===== config.mk =====
export PLATFORM = asap7
export DESIGN_NAME = debug_unit_ctrl
export DESIGN_NICKNAME = d
export VERILOG_FILES = /design/src/rtl/debug_pkg.sv /design/src/rtl/debug_serializer.sv /design/src/rtl/debug_unit_ctrl.sv
export SDC_FILE = /design/constraint.sdc
export NUM_CORES = 2
export LEC_CHECK = 0
export BUFFER_PORTS_ARGS = -buffer_cell BUFx2_ASAP7_75t_R
export CELL_PAD_IN_SITES_DETAIL_PLACEMENT = 0
export CELL_PAD_IN_SITES_GLOBAL_PLACEMENT = 2
export CORE_MARGIN = 1
export CORE_UTILIZATION = 35
export CORNER = TC
export DETAILED_ROUTE_END_ITERATION = 10
export PLACE_DENSITY = 0.9
export SETUP_SLACK_MARGIN = 5.0
export SLEW_MARGIN = 20
export SYNTH_ARGS = -nofsm -noshare
export SYNTH_HDL_FRONTEND = slang
export SYNTH_SLANG_ARGS = --single-unit

===== constraint.sdc =====
# times in ps, capacitances in fF
create_clock -name clk -period 321 [get_ports clk]
set_input_delay 64.2 -clock clk [delete_from_list [all_inputs] [get_ports clk]]
set_output_delay 64.2 -clock clk [all_outputs]
set_load 5 [all_outputs]

===== src/rtl/debug_pkg.sv =====
// Shared definitions for the debug unit.
//   - Host command byte codes (run, step, pause, dump).
//   - Command FSM state encoding.
//   - Default frame header byte.
//   - Helper that gives the number of bytes needed to carry a bus of a given width.
package debug_pkg;

    localparam logic [7:0] CMD_RUN   = 8'h43;  // 'C'
    localparam logic [7:0] CMD_STEP  = 8'h53;  // 'S'
    localparam logic [7:0] CMD_PAUSE = 8'h50;  // 'P'
    localparam logic [7:0] CMD_DUMP  = 8'h44;  // 'D'

    localparam logic [7:0] HDR_BYTE_DEFAULT = 8'hA5;

    typedef enum logic [2:0] {
        IDLE = 3'd0,
        RUN  = 3'd1,
        STEP = 3'd2,
        SNAP = 3'd3,
        SEND = 3'd4
    } state_t;

    // Number of whole bytes needed to carry bus_w bits.
    function automatic int nbytes(input int bus_w);
        return (bus_w + 7) / 8;
    endfunction

endpackage


===== src/rtl/debug_serializer.sv =====
// Snapshot-and-stream engine for the datapath status bus.
// A one-cycle load pulse captures dp_bus into a zero-extended shadow register
// and presents the header byte. Each accepted byte advances to the next shadow
// byte, LSB byte first. done pulses (combinationally) on the cycle the final
// byte is accepted; tx_valid drops on that same edge.
//
// Handshake: a byte transfers on any cycle with tx_valid=1 and tx_ready=1.
// Once tx_valid is raised, tx_valid and tx_data hold until that transfer.
//
// Ports:
//   clk, rst        clock, asynchronous active-low reset
//   load            one-cycle start pulse; samples dp_bus
//   dp_bus          datapath status bus
//   tx_ready        UART can take a byte
//   tx_valid        tx_data valid
//   tx_data         byte being offered
//   done            high on the cycle the last byte is accepted
module debug_serializer
    import debug_pkg::*;
#(
    parameter int          BUS_W    = 1401,
    parameter logic [7:0]  HDR_BYTE = HDR_BYTE_DEFAULT
) (
    input  logic             clk,
    input  logic             rst,
    input  logic             load,
    input  logic [BUS_W-1:0] dp_bus,
    input  logic             tx_ready,
    output logic             tx_valid,
    output logic [7:0]       tx_data,
    output logic             done
);

    localparam int NBYTES = nbytes(BUS_W);
    localparam int SH_W   = NBYTES * 8;
    localparam int IDX_W  = $clog2(NBYTES + 1);
    localparam logic [IDX_W-1:0] LAST_IDX = IDX_W'(NBYTES);

    logic [SH_W-1:0]  shadow;
    logic [IDX_W-1:0] idx;      // 0 = header on the wire, k = shadow byte k-1
    logic             xfer;
    logic [7:0]       next_byte;

    assign xfer = tx_valid && tx_ready;
    assign done = xfer && (idx == LAST_IDX);

    // The byte that follows the one currently offered is shadow byte idx.
    always_comb begin
        next_byte = 8'h00;
        if (idx < LAST_IDX) begin
            next_byte = shadow[int'(idx) * 8 +: 8];
        end
    end

    always_ff @(posedge clk or negedge rst) begin
        if (!rst) begin
            shadow   <= '0;
            idx      <= '0;
            tx_valid <= 1'b0;
            tx_data  <= 8'h00;
        end else if (load) begin
            // Unsigned cast zero-fills the pad bits of the last byte.
            shadow   <= SH_W'(dp_bus);
            idx      <= '0;
            tx_valid <= 1'b1;
            tx_data  <= HDR_BYTE;
        end else if (xfer) begin
            if (idx == LAST_IDX) begin
                tx_valid <= 1'b0;
            end else begin
                tx_data <= next_byte;
                idx     <= idx + 1'b1;
            end
        end
    end

endmodule


===== src/rtl/debug_unit_ctrl.sv =====
// Debug unit controller between the UART byte interface and the datapath.
// Decodes single-byte host commands (run, step, pause, dump), gates the
// datapath through a registered clock enable, and dumps a snapshot of the
// datapath status bus as a framed byte stream (header + NBYTES bytes).
//
// Handshake: a byte transfers on any cycle with tx_valid=1 and tx_ready=1;
// tx_valid/tx_data are held unchanged until that transfer.
//
// Ports:
//   clk, rst        clock, asynchronous active-low reset
//   rx_rdy, rx_data one-cycle strobe and received command byte
//   dp_bus          datapath status bus (sampled in SNAP only)
//   halt_in         datapath has halted (level)
//   tx_ready        UART can accept a byte
//   tx_valid        tx_data valid
//   tx_data         byte to transmit
//   dp_en           datapath clock enable (registered)
//   dumping         high in SNAP and SEND
//   state           current command FSM state (debug visibility)
module debug_unit_ctrl
    import debug_pkg::*;
#(
    parameter int         BUS_W       = 1401,
    parameter int         STEP_CYCLES = 1,
    parameter logic [7:0] HDR_BYTE    = HDR_BYTE_DEFAULT
) (
    input  logic             clk,
    input  logic             rst,
    input  logic             rx_rdy,
    input  logic [7:0]       rx_data,
    input  logic [BUS_W-1:0] dp_bus,
    input  logic             halt_in,
    input  logic             tx_ready,
    output logic             tx_valid,
    output logic [7:0]       tx_data,
    output logic             dp_en,
    output logic             dumping,
    output state_t           state
);

    localparam int STEP_W = (STEP_CYCLES > 1) ? $clog2(STEP_CYCLES) : 1;
    localparam logic [STEP_W-1:0] STEP_LAST = STEP_W'(STEP_CYCLES - 1);

    logic [STEP_W-1:0] step_cnt;
    logic              load;
    logic              done;

    // SNAP lasts exactly one cycle, so this is a one-cycle pulse. dp_en is
    // already low by then, so the sampled bus is stable.
    assign load = (state == SNAP);

    always_ff @(posedge clk or negedge rst) begin
        if (!rst) begin
            state    <= IDLE;
            dp_en    <= 1'b0;
            dumping  <= 1'b0;
            step_cnt <= '0;
        end else begin
            case (state)
                IDLE: begin
                    dp_en <= 1'b0;
                    if (rx_rdy) begin
                        // A halted program stays halted: run/step are refused.
                        if (rx_data == CMD_RUN && !halt_in) begin
                            state <= RUN;
                            dp_en <= 1'b1;
                        end else if (rx_data == CMD_STEP && !halt_in) begin
                            state    <= STEP;
                            dp_en    <= 1'b1;
                            step_cnt <= '0;
                        end else if (rx_data == CMD_DUMP) begin
                            state   <= SNAP;
                            dumping <= 1'b1;
                        end
                    end
                end
                RUN: begin
                    // halt and pause together still produce one dump.
                    if (halt_in || (rx_rdy && rx_data == CMD_PAUSE)) begin
                        state   <= SNAP;
                        dp_en   <= 1'b0;
                        dumping <= 1'b1;
                    end
                end
                STEP: begin
                    // step_cnt counts enabled cycles already completed.
                    if (halt_in || step_cnt == STEP_LAST) begin
                        state   <= SNAP;
                        dp_en   <= 1'b0;
                        dumping <= 1'b1;
                    end else begin
                        step_cnt <= step_cnt + 1'b1;
                    end
                end
                SNAP: begin
                    state <= SEND;
                end
                SEND: begin
                    dp_en <= 1'b0;
                    if (done) begin
                        state   <= IDLE;
                        dumping <= 1'b0;
                    end
                end
                default: begin
                    state   <= IDLE;
                    dp_en   <= 1'b0;
                    dumping <= 1'b0;
                end
            endcase
        end
    end

    debug_serializer #(
        .BUS_W    (BUS_W),
        .HDR_BYTE (HDR_BYTE)
    ) u_serializer (
        .clk      (clk),
        .rst      (rst),
        .load     (load),
        .dp_bus   (dp_bus),
        .tx_ready (tx_ready),
        .tx_valid (tx_valid),
        .tx_data  (tx_data),
        .done     (done)
    );

endmodule


* Word-level counts from Yosys, hierarchy flattened
Cells that the tools add are included.
Word-level totals: bits in registers 1424, input bits 1414, output and inout port bits 14, logic and storage cells 89
Operators by class: add/sub/neg operators 2, magnitude comparators 1, eq/ne operators 20, shift operators 1, multiplexer cells 37, bitwise logic cells 2, reductions and logical operators 18
Operators with widths (count):
- $shiftx A1408 B12 Y8 | 1
- $mux W8 | 7
- $eq A8 B7 Y1 const B | 4
- $mux W3 | 7
- $ne A2 B2 Y1 const B | 10
- $mux W1 | 19
- $pmux W3 S5 | 1
- $reduce_and A5 Y1 | 2
- $add A8 B1 Y8 const B | 1
- $eq A8 B8 Y1 const B | 1
- $lt A8 B8 Y1 const B | 1
- $reduce_and A8 Y1 | 1
- $eq A3 B2 Y1 const B | 2
- $reduce_bool A2 Y1 | 3
- $logic_and A1 B1 Y1 | 5
- $pmux W1 S5 | 1
- $ne A4 B4 Y1 const B | 1
- $pmux W1 S4 | 1
- $reduce_and A2 Y1 | 2
- $eq A3 B1 Y1 const B | 1
- $eq A3 B3 Y1 const B | 1
- $logic_not A3 Y1 | 1
- $reduce_and A3 Y1 | 1
- $logic_or A1 B1 Y1 | 2
- other kinds (4) | 5

* Depth between registers and ports, before layout
depth in word-level cells 6, gate-level depth with buffers 11

* Modules after synthesis
Synthesis repeated with hierarchy kept, for this count alone.
Second synthesis, totals: cell total of the unflattened synthesis 7385, area, all modules 1061.249 um^2
By module, submodules not included:
- debug_serializer | times used 1, cells each 7323, area an instance 1054.047 um^2, seq. area each 537.535 um^2
- debug_unit_ctrl | times used 1, cells each 62, area an instance 7.203 um^2, seq. area each 2.274 um^2

* Least setup slack after synthesis
OpenSTA, ideal clock, no wires.
path type register to register, start point register state[2], end point register u_serializer.idx[7], setup time 18.8 ps, data arrival time 327.4 ps, data required time 302.2 ps, path slack -25.2 ps, stages on the path, launching flop included 9, buffers on the path 1, clock period less this slack 346.2 ps, cell sequence DFFASRHQNx1 INVx1 OR3x1 BUFx2 OA21x2 OR4x1 OR3x1 XNOR2x2 AND2x2
On the way: cells in the longest elaborated chain, start to end 3, elaborated cells between the ends (all ways) 5
Ends and longest elaborated chain:
- start, declared | RTL line debug_unit_ctrl.sv:38 | output state_t state
- start signal, assigned | RTL line debug_unit_ctrl.sv:54 | state <= IDLE;
- start signal, assigned | RTL line debug_unit_ctrl.sv:65 | state <= RUN;
- start signal, assigned | RTL line debug_unit_ctrl.sv:68 | state <= STEP;
- $eq A3 B2 Y1 * | RTL line debug_unit_ctrl.sv:50 | assign load = (state == SNAP);
- $ne A2 B2 Y1 (no line) or $reduce_bool A2 Y1 (tied branches)
- $reduce_and A2 Y1 (no line)
- end signal, assigned | RTL line debug_serializer.sv:72 | idx <= idx + 1'b1;
- end, declared | RTL line debug_serializer.sv:40 | logic [IDX_W-1:0] idx;
Mark *: on every way between the ends. The rest lies on a longest branch, timed or not. A chain may end at the register's enable or synchronous reset.

* Worst setup path in the final report
start point register u_serializer.idx[0], end point register u_serializer.tx_data[5]
On the way: cells in the longest elaborated chain, start to end 5, elaborated cells between the ends (all ways) 9
Ends and longest elaborated chain:
- $shiftx A1408 B12 Y8 or $lt A8 B8 Y1 (tied branches) | RTL line debug_serializer.sv:51, debug_serializer.sv:50
- $mux W8 | RTL line debug_serializer.sv:50 | if (idx < LAST_IDX) begin
- $mux W8 | RTL line debug_serializer.sv:68 | if (idx == LAST_IDX) begin
- $mux W8 | RTL line debug_serializer.sv:67 | end else if (xfer) begin
- $mux W8 | RTL line debug_serializer.sv:61 | end else if (load) begin
- end signal, assigned | RTL line debug_serializer.sv:71 | tx_data <= next_byte;
- end, declared | RTL line debug_serializer.sv:30 | output logic [7:0] tx_data,
Several ways; a longest one is shown, not always the timed one. The select of a mux whose other input is x is not followed.

==> impl_results.md <==
- Drt pass-1 iters: 6
- Synthesized area: 1060 µm²
- Final cycle utilization of the critical path: 136%
- Layout cell share with drive strength beyond 1: 53.7%
- Crit Path Category: flip-flop to flip-flop
- Die H: 57.0 µm
- Inst Count DP: 10700
- DR iter-0 viols: 3528
- # DRC: 0
- Clk_skew: 13.6 ps
- Share of power burned in registers: 25.6%
- DR vias/cell: 7.40
- XOR/XNOR Fraction of Synth Area: 0.0316%
- Row count: 203
- ANT nets after route: 0
- Clock root buffer master: BUFx16f
- M2 WL: 14700 µm
- Commonest non-fill, non-tap cell in the layout: BUFx2
- RePlAce Congestion: 0.635
- Critical Path RT: 419 ps
- Top_reg_cell synth: DFFASRHQNx1
- Ys async rst share: 100%
- Largest net degree at the start of global routing: 89
- Yosys cell types: 38
- Comb power frac: 59.4%
- Most frequent cells in the layout: 5190 x BUFx2, 1605 x AO21x1, 1424 x DFFASRHQNx1, 1424 x TIEHIx1, 768 x NOR2x1
- Power Internal: 21.3 mW
- CP endpoint kind: flip-flop
- Tmin final: 436 ps
- Synth Instances: 7343
- Compound-Gate Fraction of Synth Area: 23.0%
- Sequential-to-total area share from yosys stat: 50.9%
- Final hold slack: 6.61 ps
- Nets: 15700
- Yosys Warn Count: 1
- Status: finished, violations left
- # fillers: 13200
- Finish-stage setup viols: 815
- Worst-Margin Slew: 178 ps
- Post-synthesis area per instance: 0.144 µm²
- Clock power frac: 15.0%
- Boundary Pins: 1428
- HP Class: input port to flip-flop
- Vias post-DR: 110000
- Skew-Pair Late Insertion Delay: 122 ps
- Clock buffer depth: 4
- Final WS setup: -115 ps
- Synth top area cells: DFFASRHQNx1 51%, AO21x1 13%, NOR2x1 7.0%, AND2x2 5.6%, NAND2x1 4.9%
- Pleak: 1320 nW
- Hold Violations, Final: 0
- Psw: 13.2 mW
- Diodes inserted: 0
- Number of clock sinks: 1424
- Routed length on M4: 7940 µm
- Total GRT Usage: 15.5%
- CP startpoint kind: flip-flop
- Worst Path Arrival: 534 ps
- Initial Utilization: 35.2%
- Unrepaired setup endpoints after global routing: yes
- Critical path peak fanout: 7
- Layout area overhead: 56.1%
- Grt ovf: 0
- WL M3: 23200 µm
- CTS clk-pin slew, worst paths: 16 ps
- IO buf count: 1427
- Post-Layout Cell Count: 14900
- CTS Buf Count: 89
- TritonCTS clock tree: done
- Area share of fa/ha/maj cells after synthesis: 0%
- H-tree Lvls: 3
- Post-synth top area share: 50.9%
- Largest family of logic cells by synthesized area: compound AO/OA/AOI/OAI gates
- Vias in the first global route: 86500
- DIE AREA: 3250 µm²
- Simple-gate area share of the yosys netlist: 19.8%
- Slew Limit Fails: 0
- Pwr/cell area: 20800 nW/µm²
- Detailed Route WL: 48400 µm
- DP Wirelength: 33400 µm
- Routed WL per cell: 3.24 µm
- Sw frac: 38.3%
- First-pass GRT wire length: 59900 µm
- Max cap viols: 0
- Peak VDD IR: 8610 µV
- Total core area: 3010 µm²
- Failing checks: setup timing
- Biggest area consumer among synthesized cells: DFFASRHQNx1
- Pre-CTS WS: -130 ps
- Max_slew headroom: 44.4%
- DIE WIDTH: 57.0 µm
- Flops & latches, synth: 1424
- F_max: 2290 MHz
cell type report:
class | instances | area, µm² | share of cell area [%]
repair buffers | 5974 | 504 | 30.4
flip-flops and latches | 1424 | 540 | 32.6
clock buffers | 127 | 43.7 | 2.64
multi-input cells | 4848 | 462 | 27.9
inverters | 481 | 21.4 | 1.29
clock inverters | 27 | 4.17 | 0.252
well taps | 611 | 17.8 | 1.08
tie cells | 1424 | 62.3 | 3.76
final timing paths:
path	start	endpoint	slack, ps	depth (start not counted)
worst max-delay path	u_serializer.idx[0]	u_serializer.tx_data[5]	-115	12
worst min-delay path	dp_bus[1211]	u_serializer.shadow[1211]	7	4
worst max register to register	u_serializer.idx[0]	u_serializer.tx_data[5]	-115	12
worst min register to register	u_serializer.shadow[285]	u_serializer.shadow[285]	70	2
max in group asynchronous	rst	u_serializer.shadow[1170]	135	6
min in group asynchronous	rst	u_serializer.shadow[549]	29	5
per-stage QoR:
stage / cell area (µm²) / setup TNS [ps] / total power, mW / util [%]
6_report: 1650 / -6984 / 34.5 / 54.9
5_1_grt: 1650 / -15417 / 35.3 / 54.9
4_1_cts: 1490 / -1039 / 31.9 / 49.4
3_5_place_dp: 1260 / -1381 / 25.0 / 41.8
3_3_place_gp: 1260 / -1357 / 24.9 / 41.8
2_1_floorplan: 1120 / -113 / 21.1 / -
Yosys cell counts (all sizes together), types with 2 or more instances:
cell type / count
INV: 481
OR5: 5
NAND2: 592
NOR2: 844
OR2: 41
OAI21: 44
OR3: 142
AO222: 45
AND2: 681
AO31: 2
OA31: 5
AO22: 9
AOI211: 37
AO221: 22
OA21: 195
BUF: 589
OA33: 35
DFFASRHQN: 1424
AOI21: 6
XNOR2: 2
OA211: 437
AND4: 10
AND3: 70
AO21: 1608
AO33: 4
OR4: 8
critical path, stage by stage, from the launching register on:
cell and delay, ps:
DFFASRHQNx1 65, BUFx6f 28, BUFx16f 22, BUFx6f 30
BUFx24 26, BUFx6f 22, NAND2x1 12, OA211x2 31
OR3x1 17, AND3x2 40, OR3x1 27, AO221x1 37
AO31x2 26
power groups by stage:
| stage | clock, mW | combinational [mW] | sequential, mW |
|---|---|---|---|
| floorplan | 0 | 12.5 | 8.59 |
| global placement | 0 | 16.0 | 8.84 |
| detailed placement | 0 | 16.1 | 8.85 |
| CTS | 5.14 | 18.0 | 8.77 |
| global route | 5.30 | 21.1 | 8.90 |
| finish | 5.16 | 20.5 | 8.84 |
cells by family (layout without fill, tap and decap cells):
logic type	count (synthesis)	count (layout)
xor gates and xnor gates	2	2
AOI/OAI and AO/OA	2451	2451
DFF	1424	1424
other	1	1424
and+or+nand+nor	2395	2395
buffers and inverters	1070	6609
sequential cells by signal, summed over array words and instances, names as in the netlist:
signal	count
u_serializer.shadow	1401
u_serializer.idx	8
u_serializer.tx_data	8
state	3
dp_en	1
dumping	1
step_cnt	1
u_serializer.tx_valid	1
layer usage:
layer / share of wire, % / track usage [%] / vias up
M7: 0.019 / 0 / -
M6: 0.19 / 0.259 / 16
M5: 5.1 / 4.77 / 36
M4: 16 / 6.94 / 1658
M3: 48 / 30.6 / 12000
M2: 30 / 34.0 / 59700
M1: - / - / 36900
what timing repair did:
item	4_1_cts	5_1_grt
endpoints found under the setup margin	606	991
hold buffers	2188	1584
hold endpoints to repair	1532	1120
pin swaps	18	46
gates resized for setup	248	464
setup buffers	36	118
gates cloned	27	105
No activity file was read; power rests on OpenSTA's default activity.
